$ cat config.mk
export PLATFORM = ihp-sg13g2
export DESIGN_NAME = pll_phase_stepper
export DESIGN_NICKNAME = d
export VERILOG_FILES = /design/src/rtl/pll_phase_pkg.sv /design/src/rtl/pll_phase_stepper_sync2.sv /design/src/rtl/pll_phase_stepper.sv
export SDC_FILE = /design/constraint.sdc
export NUM_CORES = 1
export LEC_CHECK = 0
export BUFFER_PORTS_ARGS = -buffer_cell sg13g2_buf_2
export CELL_PAD_IN_SITES_DETAIL_PLACEMENT = 0
export CELL_PAD_IN_SITES_GLOBAL_PLACEMENT = 1
export CORE_MARGIN = 20
export CORE_UTILIZATION = 49
export CTS_CLUSTER_DIAMETER = 200
export CTS_CLUSTER_SIZE = 7
export DETAILED_ROUTE_END_ITERATION = 7
export HOLD_SLACK_MARGIN = 0.03
export PLACE_DENSITY_LB_ADDON = 0.1
export SLEW_MARGIN = 30
export SYNTH_ARGS = -nofsm -noshare
export SYNTH_HDL_FRONTEND = slang
export SYNTH_SLANG_ARGS = --single-unit
export TNS_END_PERCENT = 30
$ cat constraint.sdc
create_clock -name clock -period 3.7 [get_ports clock]
set_input_delay 1.11 -clock clock [delete_from_list [all_inputs] [get_ports clock]]
set_output_delay 1.11 -clock clock [all_outputs]
set_load 0.05 [all_outputs]
$ cat src/rtl/pll_phase_pkg.sv
// Shared encodings for the ECP5 EHXPLLL dynamic phase-shift controller.
// Covers PHASESEL output select, PHASEDIR direction and the stepper FSM states.
package pll_phase_pkg;

    localparam logic [1:0] PHASESEL_CLKOS  = 2'b00;
    localparam logic [1:0] PHASESEL_CLKOS2 = 2'b01;
    localparam logic [1:0] PHASESEL_CLKOS3 = 2'b10;
    localparam logic [1:0] PHASESEL_CLKOP  = 2'b11;

    localparam logic DIR_DELAY   = 1'b0;
    localparam logic DIR_ADVANCE = 1'b1;

    typedef enum logic [2:0] {
        ST_IDLE,
        ST_SETUP,
        ST_PULSE,
        ST_GAP,
        ST_LOCKWAIT
    } state_t;

endpackage

$ cat src/rtl/pll_phase_stepper_sync2.sv
// Two-flop synchroniser for the asynchronous PLL lock flag.
// Both flops clear on reset, so the stepper treats the PLL as unlocked until it proves otherwise.
module pll_phase_stepper_sync2 (
    input  logic clock,
    input  logic resetn,
    input  logic d,
    output logic q
);

    logic meta;

    always_ff @(posedge clock or negedge resetn) begin
        if (!resetn) begin
            meta <= 1'b0;
            q    <= 1'b0;
        end else begin
            meta <= d;
            q    <= meta;
        end
    end

endmodule

$ cat src/rtl/pll_phase_stepper.sv
// Controller for the EHXPLLL dynamic phase-shift port: turns step requests into timed
// active-low PHASESTEP pulses, waits for re-lock and keeps a net step position per output.
module pll_phase_stepper
    import pll_phase_pkg::*;
#(
    parameter int STEP_W       = 8,
    parameter int POS_W        = 8,
    parameter int SETUP_CYC    = 2,
    parameter int PULSE_CYC    = 4,
    parameter int GAP_CYC      = 4,
    parameter int LOCK_TIMEOUT = 1024
) (
    input  logic               clock,
    input  logic               resetn,
    input  logic               req_valid,
    output logic               req_ready,
    input  logic [1:0]         req_sel,
    input  logic               req_dir,
    input  logic [STEP_W-1:0]  req_steps,
    input  logic               pll_locked,
    output logic [1:0]         phasesel,
    output logic               phasedir,
    output logic               phasestep,
    output logic               phaseloadreg,
    output logic               busy,
    output logic               done,
    output logic               timeout_err,
    output logic [4*POS_W-1:0] phase_pos
);

    localparam int MAX_A   = (SETUP_CYC > PULSE_CYC) ? SETUP_CYC : PULSE_CYC;
    localparam int MAX_B   = (GAP_CYC > LOCK_TIMEOUT) ? GAP_CYC : LOCK_TIMEOUT;
    localparam int CNT_MAX = (MAX_A > MAX_B) ? MAX_A : MAX_B;
    localparam int CNT_W   = $clog2(CNT_MAX + 1);

    localparam logic [CNT_W-1:0] SETUP_LAST = CNT_W'(SETUP_CYC - 1);
    localparam logic [CNT_W-1:0] PULSE_LAST = CNT_W'(PULSE_CYC - 1);
    localparam logic [CNT_W-1:0] GAP_LAST   = CNT_W'(GAP_CYC - 1);
    localparam logic [CNT_W-1:0] LOCK_LAST  = CNT_W'(LOCK_TIMEOUT - 1);

    state_t                  state;
    state_t                  state_next;
    logic                    lock_sync;
    logic                    handshake;
    logic [CNT_W-1:0]        cnt;
    logic [CNT_W-1:0]        cnt_next;
    logic [STEP_W-1:0]       remaining;
    logic [STEP_W-1:0]       remaining_next;
    logic [3:0][POS_W-1:0]   pos;
    logic [3:0][POS_W-1:0]   pos_next;
    logic [POS_W-1:0]        delta;
    logic [1:0]              phasesel_next;
    logic                    phasedir_next;
    logic                    phasestep_next;
    logic                    req_ready_next;
    logic                    done_next;
    logic                    timeout_next;

    pll_phase_stepper_sync2 u_lock_sync (
        .clock  (clock),
        .resetn (resetn),
        .d      (pll_locked),
        .q      (lock_sync)
    );

    assign handshake    = req_valid & req_ready;
    assign phaseloadreg = 1'b1;
    assign phase_pos    = pos;

    always_ff @(posedge clock or negedge resetn) begin
        if (!resetn) begin
            state <= ST_IDLE;
        end else begin
            state <= state_next;
        end
    end

    // One shared counter times every phase; it restarts whenever the state changes.
    always_comb begin
        state_next = state;
        case (state)
            ST_IDLE: begin
                if (handshake) begin
                    state_next = (req_steps == '0) ? ST_LOCKWAIT : ST_SETUP;
                end
            end
            ST_SETUP: begin
                if (cnt == SETUP_LAST) begin
                    state_next = ST_PULSE;
                end
            end
            ST_PULSE: begin
                if (cnt == PULSE_LAST) begin
                    state_next = ST_GAP;
                end
            end
            ST_GAP: begin
                if (cnt == GAP_LAST) begin
                    state_next = (remaining != '0) ? ST_PULSE : ST_LOCKWAIT;
                end
            end
            ST_LOCKWAIT: begin
                if (lock_sync || (cnt == LOCK_LAST)) begin
                    state_next = ST_IDLE;
                end
            end
            default: state_next = ST_IDLE;
        endcase
    end

    always_comb begin
        cnt_next       = (state_next == state && state_next != ST_IDLE) ? cnt + CNT_W'(1) : '0;
        phasesel_next  = phasesel;
        phasedir_next  = phasedir;
        remaining_next = remaining;
        pos_next       = pos;
        timeout_next   = timeout_err;
        delta          = (phasedir == DIR_DELAY) ? '1 : POS_W'(1);

        if (handshake) begin
            phasesel_next  = req_sel;
            phasedir_next  = req_dir;
            remaining_next = req_steps;
            timeout_next   = 1'b0;
        end

        // A step is counted as taken once its low pulse has fully completed.
        if (state == ST_PULSE && state_next == ST_GAP) begin
            remaining_next = remaining - STEP_W'(1);
            case (phasesel)
                PHASESEL_CLKOS:  pos_next[0] = pos[0] + delta;
                PHASESEL_CLKOS2: pos_next[1] = pos[1] + delta;
                PHASESEL_CLKOS3: pos_next[2] = pos[2] + delta;
                PHASESEL_CLKOP:  pos_next[3] = pos[3] + delta;
                default:         pos_next    = pos;
            endcase
        end

        if (state == ST_LOCKWAIT && state_next == ST_IDLE && !lock_sync) begin
            timeout_next = 1'b1;
        end

        phasestep_next = (state_next != ST_PULSE);
        req_ready_next = (state_next == ST_IDLE);
        done_next      = (state == ST_LOCKWAIT) && (state_next == ST_IDLE);
    end

    always_ff @(posedge clock or negedge resetn) begin
        if (!resetn) begin
            cnt         <= '0;
            remaining   <= '0;
            pos         <= '0;
            phasesel    <= PHASESEL_CLKOS;
            phasedir    <= DIR_ADVANCE;
            phasestep   <= 1'b1;
            req_ready   <= 1'b1;
            busy        <= 1'b0;
            done        <= 1'b0;
            timeout_err <= 1'b0;
        end else begin
            cnt         <= cnt_next;
            remaining   <= remaining_next;
            pos         <= pos_next;
            phasesel    <= phasesel_next;
            phasedir    <= phasedir_next;
            phasestep   <= phasestep_next;
            req_ready   <= req_ready_next;
            busy        <= ~req_ready_next;
            done        <= done_next;
            timeout_err <= timeout_next;
        end
    end

endmodule
---- After elaboration in Yosys (flattened, before gate mapping) ----
Index checks and enable logic that the tools add are counted.
word-level totals
  register bits ........................... 64
  word-level logic and storage cells ...... 69
cells by class
  add/subtract/negate cells ............... 6
  equality and inequality tests ........... 13
  mux-type cells .......................... 14
  bitwise operators ....................... 2
  reduce and logical (&&, ||, !) cells .... 18
operators by type and width
  kind                     number
  $add A8 B8 Y8            4
  $mux W8                  3
  $mux W3                  7
  $pmux W3 S5              1
  $add A11 B1 Y11 const B  1
  $eq A11 B1 Y1 const B    1
  $eq A11 B10 Y1 const B   1
  $eq A11 B2 Y1 const B    1
  $mux W11                 1
  $eq A3 B2 Y1 const B     3
  $logic_not A8 Y1         1
  $reduce_and A2 Y1        4
  $reduce_bool A8 Y1       1
  $sub A8 B1 Y8 const B    1
  $logic_not A3 Y1         2
  $eq A2 B2 Y1 const B     2
  $logic_and A1 B1 Y1      4
  $reduce_bool A2 Y1       2
  $eq A3 B1 Y1 const B     1
  $eq A3 B3 Y1             1
  $eq A3 B3 Y1 const B     1
  $ne A3 B2 Y1 const B     1
  $reduce_bool A3 Y1       1
  $eq A2 B1 Y1 const B     1
  6 further kinds          7

---- Depth between registers and ports, before layout ----
Gate-level depths: netlist of the first run.
  depth in word-level cells ............... 8
  mapped depth ............................ 8
  depth with buffers taken out ............ 5

---- Cells and area by module ----
From an unflattened synthesis of the first run, not the netlist that was laid out.
unflattened totals
  cells, all modules ...................... 350
  area, all modules ....................... 6020.0 µm²
by module, submodules not included
  module                   instances  cells each  area each (µm²)
  pll_phase_stepper        1          348         5922.0
  pll_phase_stepper_sync2  1          2           98.0

---- Worst setup path before layout of the first run ----
Ideal clock, no wire load.
  path type ............................... input port to flip-flop
  from .................................... input port req_valid
  to ...................................... register cnt[1]
  library setup time ...................... 0.125 ns
  arrival time ............................ 1.772 ns
  required time ........................... 3.575 ns
  path slack .............................. 1.804 ns
  stages on the path ...................... 6
  path through ............................ nor2b_1 buf_1 nand4_1 nand3_1 buf_1 nor3_1
between the ends
  cells in the longest elaborated chain, start to end .. 6
ends and longest elaborated chain
  item                                                line                      source
  start: declaration                                  pll_phase_stepper.sv:15   input logic req_valid,
  $and A1 B1 Y1 *                                     pll_phase_stepper.sv:66   assign handshake = req_valid & req_ready;
  $mux W3 *                                           pll_phase_stepper.sv:83   if (handshake) begin
  $pmux W3 S5 *                                       pll_phase_stepper.sv:81   case (state)
  $eq A3 B3 Y1 or $reduce_bool A3 Y1 (tied branches)  pll_phase_stepper.sv:112  cnt_next = (state_next == state && state_next != ST_IDLE) ? cnt + CNT_W'(1) : '0;
  $logic_and A1 B1 Y1 *                               pll_phase_stepper.sv:112
  $mux W11 *                                          pll_phase_stepper.sv:112
  named net cnt_next[1]                               pll_phase_stepper.sv:46   logic [CNT_W-1:0] cnt_next;
  end signal: assignment                              pll_phase_stepper.sv:161  cnt <= cnt_next;
  end: declaration                                    pll_phase_stepper.sv:45   logic [CNT_W-1:0] cnt;
Mark *: on every way through the listed nets, which the timed path passes. The rest lies on a longest branch.
A chain may end at the register's enable or synchronous reset.

---- Worst setup path in the final report of the first run ----
  from .................................... register phasedir
  to ...................................... output port phasedir
RTL lines
  item                      line                      source
  start: declaration        pll_phase_stepper.sv:22   output logic phasedir,
  start signal: assignment  pll_phase_stepper.sv:165  phasedir <= phasedir_next;
No word-level cell between the ends.

==> out/qor.yml, run 1 <==
timing:
  hold_violations: 0
  setup-tns-final_ps: 0
  rsz0062_at_grt: "no"
  setup_viol_count_final: 0
  max-slew-margin-rel_pct: 81.1
  fin_hold_ws_ps: 198
  skew_ps: 3.06
  worst_slew_pin_slew_ps: 473
  period_share_pct: 53.9
  finalMaxSlewViolations: 0
  fin_crit_ps: 2000
  fanout_violations: 1
  timing.fmax_mhz: 501
status:
  outcome: "finished with violations"
  violations: "max-fanout violations"
logic_synthesis:
  synth_area_mm2: 0.00610
  synth_xor_area_share_pct: 10.7
  syn_avg_cell_area_um2: 17.5
  netlist_instances: 348
  synth_common_cells: "64 x dfrbpq_1, 30 x nor2_1, 25 x xnor2_1"
  yosysSeqAreaShare_pct: 51.4
  netlist_top_cells_area: "dfrbpq_1 51%, xnor2_1 5.9%, xor2_1 4.8%"
  post_synth_and_or_nand_nor_area_fraction_pct: 24.2
  synthMuxAreaShare_pct: 1.78
  synth_nets: 363
  synth.distinct_cells: 33
  yosysMostFrequentCell: "dfrbpq_1"
  ys_warn_count: 1
  synth_comb_area_leader: "simple AND/OR/NAND/NOR gates"
  synth_top_area_share_pct: 51.4
  yosysTopAreaCell: "dfrbpq_1"
  synth-main-ff-cell: "dfrbpq_1"
  yosys_register_bits: 64
  synth_compound_area_share_pct: 7.85
placed_design:
  port_buffers: 54
  hpwl_um: 8100
  gp_congestion: 0.508
critical_path:
  cp.required_ps: 2590
  max_stage_delay_ps: 270
  slowest_stage: "dfrbpq_1"
  end_kind: "primary output"
  cp-start-kind: "register"
  reg2reg_slack_ps: 2050
  reg2reg_depth: 7
  regToRegEndpoint: "cnt[3]"
  arrival_ps: 890
  path_cells: "inv_1 -> buf_2"
  critPathKind: "register to primary output"
  crit_fanout: 8
  r2r_start: "cnt[0]"
power_and_ir_drop:
  leakage_nw: 337
  irDropWorstVdd_v: 0.00482
  powerDensity_mw_per_mm2: 405
flow_run:
  maxCapViolations: 0
clocking:
  cts_made_buffers: 17
  hold_buffers: 0
  clock_sink_count: 64
  root_buffer: "buf_4"
  cts-htree-levels: 4
  ctsResizeCount: 0
  cts.clk_slew.worst_paths_ps: 30
  clkLatencyLatePin_ps: 330
  cts_setup_buffers: 0
  cts_tree: "built"
  cts_buffer_depth: 2
cells_and_area:
  multi_input_area_mm2: 0.00272
  area_delta_synth_final_pct: 13.9
  drive_gt1_share_pct: 18.2
  nFillCells: 651
  register_area_mm2: 0.00314
  nNetsFinal: 440
  antenna_cells: 0
global_routing:
  grt_pass1_wl_um: 17100
  grt_pass1_vias: 2718
  antenna_found_initial: 0
  grt_usage_pct: 6.51
  grt_max_degree: 17
  overflow: 0
routing:
  wire_per_inst_um: 24.7
  postRouteAntennaNets: 0
  drc: 0
  first_pass_iters: 7
  vias_per_cell: 6.15
  drt_first_iter_violations: 123
  wl_um: 10400
  routed-via-count: 2600
floorplan:
  die_h_um: 152
  rows: 28
  io-pin-count: 56
  start_util_pct: 51.8
  core_area_mm2: 0.0118
  dieArea_mm2: 0.0230
  die_x_um: 152
  tap_cells: 0
worst_hold_path:
  hp-start: "u_lock_sync.meta"
  min_to: "u_lock_sync.q"
  min_path_type: "register to register"
  holdPathStages: 0
-- state kept, by name (all words and copies together) (netlist names), 2 cells and up --
signal	count
phase_pos	32
cnt	11
remaining	8
state	3
phasesel	2
-- kinds of logic (layout without fill, tap and decap cells) --
group,count (synthesis),after routing
flip-flops,64,64
AND/OR/NAND/NOR,157,157
multiplexers,6,6
buffers and inverters,29,104
AO/OA/AOI/OAI,46,46
other,1,1
XOR/XNOR,45,45
-- metrics by stage --
| stage | utilization [%] | instance area (um^2) | power [W] | worst slack (ps) | std cells |
|---|---|---|---|---|---|
| after global placement | 55.7 | 6560 | 0.00232 | 1550 | 406 |
| after detailed placement | 55.7 | 6560 | 0.00233 | 1520 | 406 |
| after floorplan | - | 6100 | 0.00209 | 1800 | 348 |
| after CTS | 59.0 | 6950 | 0.00284 | 1670 | 423 |
| after global routing | 59.0 | 6950 | 0.00296 | 1620 | 423 |
| final | 59.0 | 6950 | 0.00282 | 1700 | 423 |
-- critical path: cells and delay by family, from the launching register on --
kind	cells	cell delay, ps
buffers and inverters	2	300
flip-flops	1	270
-- power breakdown --
group          internal [W]  switching [W]
logic              0.000325       0.000562
registers           0.00125       0.000174
clock network      0.000325       0.000178
total               0.00190       0.000915
-- area by class of cell --
cell class | count | area share [%]
sequential | 64 | 45.1
multi-input combinational | 254 | 39.1
timing repair buffer | 70 | 8.72
clock buffer | 17 | 5.64
inverter | 17 | 1.33
tie | 1 | 0.104
-- how the worst max path moves through the flow --
stage | start | to | depth (start not counted)
final | phasedir | phasedir | 2
after global routing | phasedir | phasedir | 2
after CTS | phasedir | phasedir | 2
after detailed placement | req_steps[2] | cnt[3] | 7
after global placement | req_steps[2] | cnt[1] | 7
after floorplan | req_valid | cnt[1] | 6
-- routing by layer --
metal / share of wire (%) / vias up / wire length (um) / track usage, %
Metal3: 42 / 29 / 4390 / 9.97
Metal2: 57 / 1163 / 5920 / 16.9
Metal1: - / 1408 / - / -
Metal4: 1.1 / 0 / 119 / 0
Metal5: 0 / - / 0 / 0
-- placed cells by master (no fill, tap or decap), types with 2 or more instances in the layout --
master,instances
a21o_1,2
a21oi_1,11
a221oi_1,8
a22oi_1,3
and2_1,9
and3_1,3
and4_1,4
buf_1,16
buf_2,54
buf_8,16
dfrbpq_1,64
inv_1,17
mux2_1,6
nand2_1,23
nand2b_1,10
nand3_1,12
nand3b_1,5
nand4_1,8
nor2_1,30
nor2b_1,13
nor3_1,22
nor4_1,7
nor4_2,4
o21ai_1,21
or2_1,2
or3_1,2
or4_1,2
xnor2_1,25
xor2_1,20
(Power assumes the default switching activity.)
==> run 2, diff against run 1 <==
--- a/config.mk
+++ b/config.mk
@@ -9,7 +9,7 @@
 export CELL_PAD_IN_SITES_DETAIL_PLACEMENT = 0
 export CELL_PAD_IN_SITES_GLOBAL_PLACEMENT = 1
 export CORE_MARGIN = 20
-export CORE_UTILIZATION = 49
+export CORE_UTILIZATION = 41
 export CTS_CLUSTER_DIAMETER = 200
 export CTS_CLUSTER_SIZE = 7
 export DETAILED_ROUTE_END_ITERATION = 7
==> constraint.sdc (replaced) <==
create_clock -name clock -period 1.7 [get_ports clock]
set_input_delay 0.51 -clock clock [delete_from_list [all_inputs] [get_ports clock]]
set_output_delay 0.51 -clock clock [all_outputs]
set_load 0.05 [all_outputs]
==> run 2 against run 1 <==
- combinational power up 120%
- critical endpoint unchanged
- non-clock buffer count increased by 13
- sequential power increased by 120%
- setup slack worse by 1500 ps
- routed wire length increased by 4.2%
- critical path type unchanged
- flip-flop and latch count is the same
- first-iteration DRC count is 4.1% lower
- register-to-register slack got worse by 1800 ps
- the flow still finishes with violations (max-fanout violations)
- critical path depth rose by 1
- utilization decreased by 9.3 points
- sequential share of layout area fell by 0.80 points
- power increased by 120%
==> out/qor.yml, run 2 (synthesis results as in run 1) <==
status:
  outcome: "finished with violations"
  violations: "max-fanout violations"
placed_design:
  hpwl_um: 8400
  port_buffers: 54
  gp_congestion: 0.483
  pre_cts_slack_ps: 132
routing:
  drc: 0
  routed-via-count: 2623
  first_pass_iters: 4
  vias_per_cell: 6.02
  wire_per_inst_um: 24.9
  wl_um: 10900
  postRouteAntennaNets: 0
  drt_first_iter_violations: 118
floorplan:
  dieArea_mm2: 0.0262
  io-pin-count: 56
  start_util_pct: 42.9
  core_area_mm2: 0.0142
  rows: 31
  tap_cells: 0
  die_x_um: 162
  die_h_um: 162
clocking:
  cts_setup_buffers: 0
  cts.clk_slew.worst_paths_ps: 30
  cts_tree: "built"
  cts_buffer_depth: 2
  root_buffer: "buf_4"
  clock_sink_count: 64
  hold_buffers: 0
  cts_made_buffers: 17
  cts-htree-levels: 4
  ctsResizeCount: 0
  clkLatencyLatePin_ps: 330
critical_path:
  end_kind: "primary output"
  path_cells: "buf_1 -> inv_1 -> buf_2"
  cp.required_ps: 1190
  max_stage_delay_ps: 260
  critPathKind: "register to primary output"
  r2r_start: "cnt[9]"
  arrival_ps: 990
  cp-start-kind: "register"
  crit_fanout: 7
  cp-startpoint: "phasedir"
  slowest_stage: "dfrbpq_1"
cells_and_area:
  mostFrequentLayoutCells: "64 x dfrbpq_1, 58 x buf_2, 30 x nor2_1, 25 x xnor2_1"
  drive_gt1_share_pct: 19.0
  area_delta_synth_final_pct: 16.0
  largest_register_ffs: 32
  antenna_cells: 0
  mostFrequentLayoutCell: "dfrbpq_1"
  nNetsFinal: 453
timing:
  max-slew-margin-rel_pct: 84.8
  setup_viol_count_final: 0
  worst_slew_pin_slew_ps: 380
  fanout_violations: 1
  setup-tns-final_ps: 0
  hold_violations: 0
  setup_slack_ps: 201
  finalMaxSlewViolations: 0
  timing.fmax_mhz: 667
  skew_ps: 3.39
  fin_crit_ps: 1500
  rsz0062_at_grt: "no"
  period_share_pct: 88.2
power_and_ir_drop:
  leakage_nw: 486
  power.total_w: 0.00617
  irDropWorstVdd_v: 0.00979
  powerDensity_mw_per_mm2: 872
worst_hold_path:
  min_path_type: "register to register"
  hp-start: "u_lock_sync.meta"
global_routing:
  antenna_found_initial: 0
  grt_max_degree: 17
  overflow: 0
  grt_usage_pct: 5.97
  grt_pass1_wl_um: 17600
  grt_pass1_vias: 2750
flow_run:
  maxCapViolations: 0
## run 2: cell count changes in the layout (fill, tap and decap cells not counted)
cell   change
buf_8      +1
buf_4      +1
buf_2      +4
buf_1      +7
## run 2: per-stage QoR
stage               util (%)  std cells  area [um^2]  hold WS [ps]
CTS                     49.7        436         7080           198
detailed placement      47.0        419         6690           189
floorplan                  -        348         6100           184
global route            49.7        436         7080           200
global placement        47.0        419         6690           186
finish                  49.7        436         7080           196
## run 2: cell type report
class	instances	area, um^2
Fill cell	826	7150
Clock buffer	17	392
Inverter	17	92.5
Sequential cell	64	3140
Tie cell	1	7.26
Timing Repair Buffer	83	731
Multi-Input combinational cell	254	2720
## run 2: worst paths after layout
path                            slack (ps)  cells after the start       endpoint
worst max-delay path                   200                      3       phasedir
worst min-delay path                   200                      0  u_lock_sync.q
worst max register to register         270                      7   phase_pos[5]
worst min register to register         200                      0  u_lock_sync.q
max in group asynchronous              890                      3         cnt[0]
min in group asynchronous              390                      1   remaining[6]
## run 2: worst max-delay path: cells and delay by family, from the launching register on
family	cells	cell delay, ps
buffers and inverters	3	410
DFF	1	260
## run 2: report_power, final
group	switching (W)	internal [W]
Sequential	0.000375	0.00272
Clock	0.000409	0.000708
Combinational	0.00122	0.000734
Total	0.00201	0.00416
## run 2: metal layers
layer	vias up	GRT usage (%)	routed length (um)
Metal4	0	0	94
Metal2	1169	14.9	5870
Metal3	25	9.55	4900
Metal5	-	0	0
Metal1	1429	-	-
==> run 3, diff against run 2 <==
--- a/config.mk
+++ b/config.mk
@@ -8,6 +8,7 @@
 export BUFFER_PORTS_ARGS = -buffer_cell sg13g2_buf_2
 export CELL_PAD_IN_SITES_DETAIL_PLACEMENT = 0
 export CELL_PAD_IN_SITES_GLOBAL_PLACEMENT = 1
+export CORE_ASPECT_RATIO = 0.6
 export CORE_MARGIN = 20
 export CORE_UTILIZATION = 41
 export CTS_CLUSTER_DIAMETER = 200
==> run 3 against run 2 <==
- global-route usage barely moved
- utilization rose by 2.4 points
- flip-flop and latch count did not move
- count of clock-buffer cells in the layout did not move
- the flow still finishes with violations (max-fanout violations)
- combinational power barely moved
- setup slack improved by 31 ps
- routed wire length rose by 3.0%
- die area rose by 1.2%
- largest cell class unchanged
- power rose by 14%
- clock power rose by 73%
==> out/qor.yml, run 3 (synthesis results as in run 1) <==
status:
  outcome: "finished with violations"
  violations: "max-fanout violations"
critical_path:
  cp.required_ps: 1190
  critPathKind: "register to primary output"
  reg2reg_slack_ps: 250
  cp-start-kind: "register"
  end_kind: "primary output"
  crit_fanout: 6
  arrival_ps: 960
placed_design:
  hpwl_um: 8650
  dp_cells: 420
  gp_congestion: 0.490
  port_buffers: 54
clocking:
  cts_made_buffers: 17
  root_buffer: "buf_8"
  hold_buffers: 0
  clkLatencyLatePin_ps: 300
  cts.clk_slew.worst_paths_ps: 30
  ctsResizeCount: 0
  cts_buffer_depth: 2
  clock_sink_count: 64
  cts_tree: "built"
  cts_setup_buffers: 0
  cts-htree-levels: 4
timing:
  skew_ps: 9.35
  worst_slew_pin_slew_ps: 348
  timing.fmax_mhz: 681
  hold_violations: 0
  rsz0062_at_grt: "no"
  max-slew-margin-rel_pct: 86.1
  setup_viol_count_final: 0
  fin_crit_ps: 1470
  fanout_violations: 1
  period_share_pct: 86.3
  finalMaxSlewViolations: 0
  setup-tns-final_ps: 0
power_and_ir_drop:
  leakage_nw: 476
  powerDensity_mw_per_mm2: 945
  power.total_w: 0.00702
  p_clk_share_pct: 27.7
  irDropWorstVdd_v: 0.0349
  p_seq_share_pct: 44.1
  switching_share_pct: 30.7
  switchingPower_w: 0.00216
  p_int_w: 0.00487
  pwr-share-comb_pct: 28.2
floorplan:
  dieArea_mm2: 0.0266
  start_util_pct: 42.9
  die_h_um: 135
  die_x_um: 198
  rows: 24
  core_area_mm2: 0.0142
  tap_cells: 0
  io-pin-count: 56
cells_and_area:
  mostFrequentLayoutCells: "64 x dfrbpq_1, 58 x buf_2, 30 x nor2_1, 25 x xnor2_1, 25 x buf_1"
  nNetsFinal: 454
  final_util_pct: 52.2
  nFillCells: 786
  antenna_cells: 0
  mostFrequentLayoutCell: "dfrbpq_1"
  drive_gt1_share_pct: 18.8
  largest_register_ffs: 32
  fin_cells: 437
  area_delta_synth_final_pct: 21.7
worst_hold_path:
  min_path_type: "register to register"
routing:
  wl_um: 11200
  postRouteAntennaNets: 0
  dr_wl_metal4_um: 97
  drt_first_iter_violations: 108
  first_pass_iters: 4
  dr_wl_metal3_um: 6200
  vias_per_cell: 6.11
  wl_metal2_um: 4900
  wire_per_inst_um: 25.6
  drc: 0
  routed-via-count: 2672
global_routing:
  grt_pass1_vias: 2902
  overflow: 0
  grt_max_degree: 17
  antenna_found_initial: 0
  grt_usage_pct: 6.00
  grt_pass1_wl_um: 17900
flow_run:
  maxCapViolations: 0
==> run 3: changes by cell type in the layout (fill, tap and decap cells not counted) <==
cell | before | now
buf_1 | 23 | 25
buf_4 | 2 | 1
buf_16 | 0 | 16
buf_8 | 17 | 1
==> run 3: per-stage QoR <==
| step | setup WS, ps | area (um^2) | hold WS, ps |
|---|---|---|---|
| after floorplan | 404 | 6100 | 184 |
| after global placement | 91.3 | 6680 | 184 |
| after detailed placement | 59.6 | 6680 | 186 |
| after CTS | 205 | 7430 | 194 |
| after global routing | 71.1 | 7430 | 198 |
| final | 232 | 7430 | 192 |
==> run 3: area by class of cell <==
| class | instances | area [um^2] | share of cell area, % |
|---|---|---|---|
| sequential | 64 | 3140 | 42.2 |
| multi-input combinational | 254 | 2720 | 36.6 |
| clock buffer | 17 | 749 | 10.1 |
| timing repair buffer | 84 | 722 | 9.72 |
| inverter | 17 | 92.5 | 1.25 |
| tie | 1 | 7.26 | 0.0977 |
==> run 3: power groups by stage <==
stage / combinational [W] / sequential, W / clock [W]
finish: 0.00198 / 0.00310 / 0.00194
global route: 0.00215 / 0.00316 / 0.00204
CTS: 0.00201 / 0.00311 / 0.00197
detailed placement: 0.00200 / 0.00312 / 0
global placement: 0.00200 / 0.00312 / 0
floorplan: 0.00102 / 0.00353 / 0
==> run 3: path summary, 6_finish.rpt <==
check | depth (start not counted) | to | startpoint
setup reg to reg | 8 | remaining[4] | cnt[9]
hold reg to reg | 0 | u_lock_sync.q | u_lock_sync.meta
hold / removal | 0 | u_lock_sync.q | u_lock_sync.meta
setup / recovery | 3 | phasedir | phasedir
min in group asynchronous | 1 | phase_pos[24] | resetn
max in group asynchronous | 3 | phase_pos[27] | resetn
==> run 3: critical path, stage by stage, from the launching register on <==
cell and delay [ps]:
dfrbpq_1 250, buf_1 160, inv_1 100, buf_2 160
==> run 3: routing by layer <==
layer | GRT usage, % | share of wire (%)
Metal2 | 11.8 | 44
Metal4 | 0 | 0.87
Metal5 | 0 | 0
Metal3 | 12.1 | 55
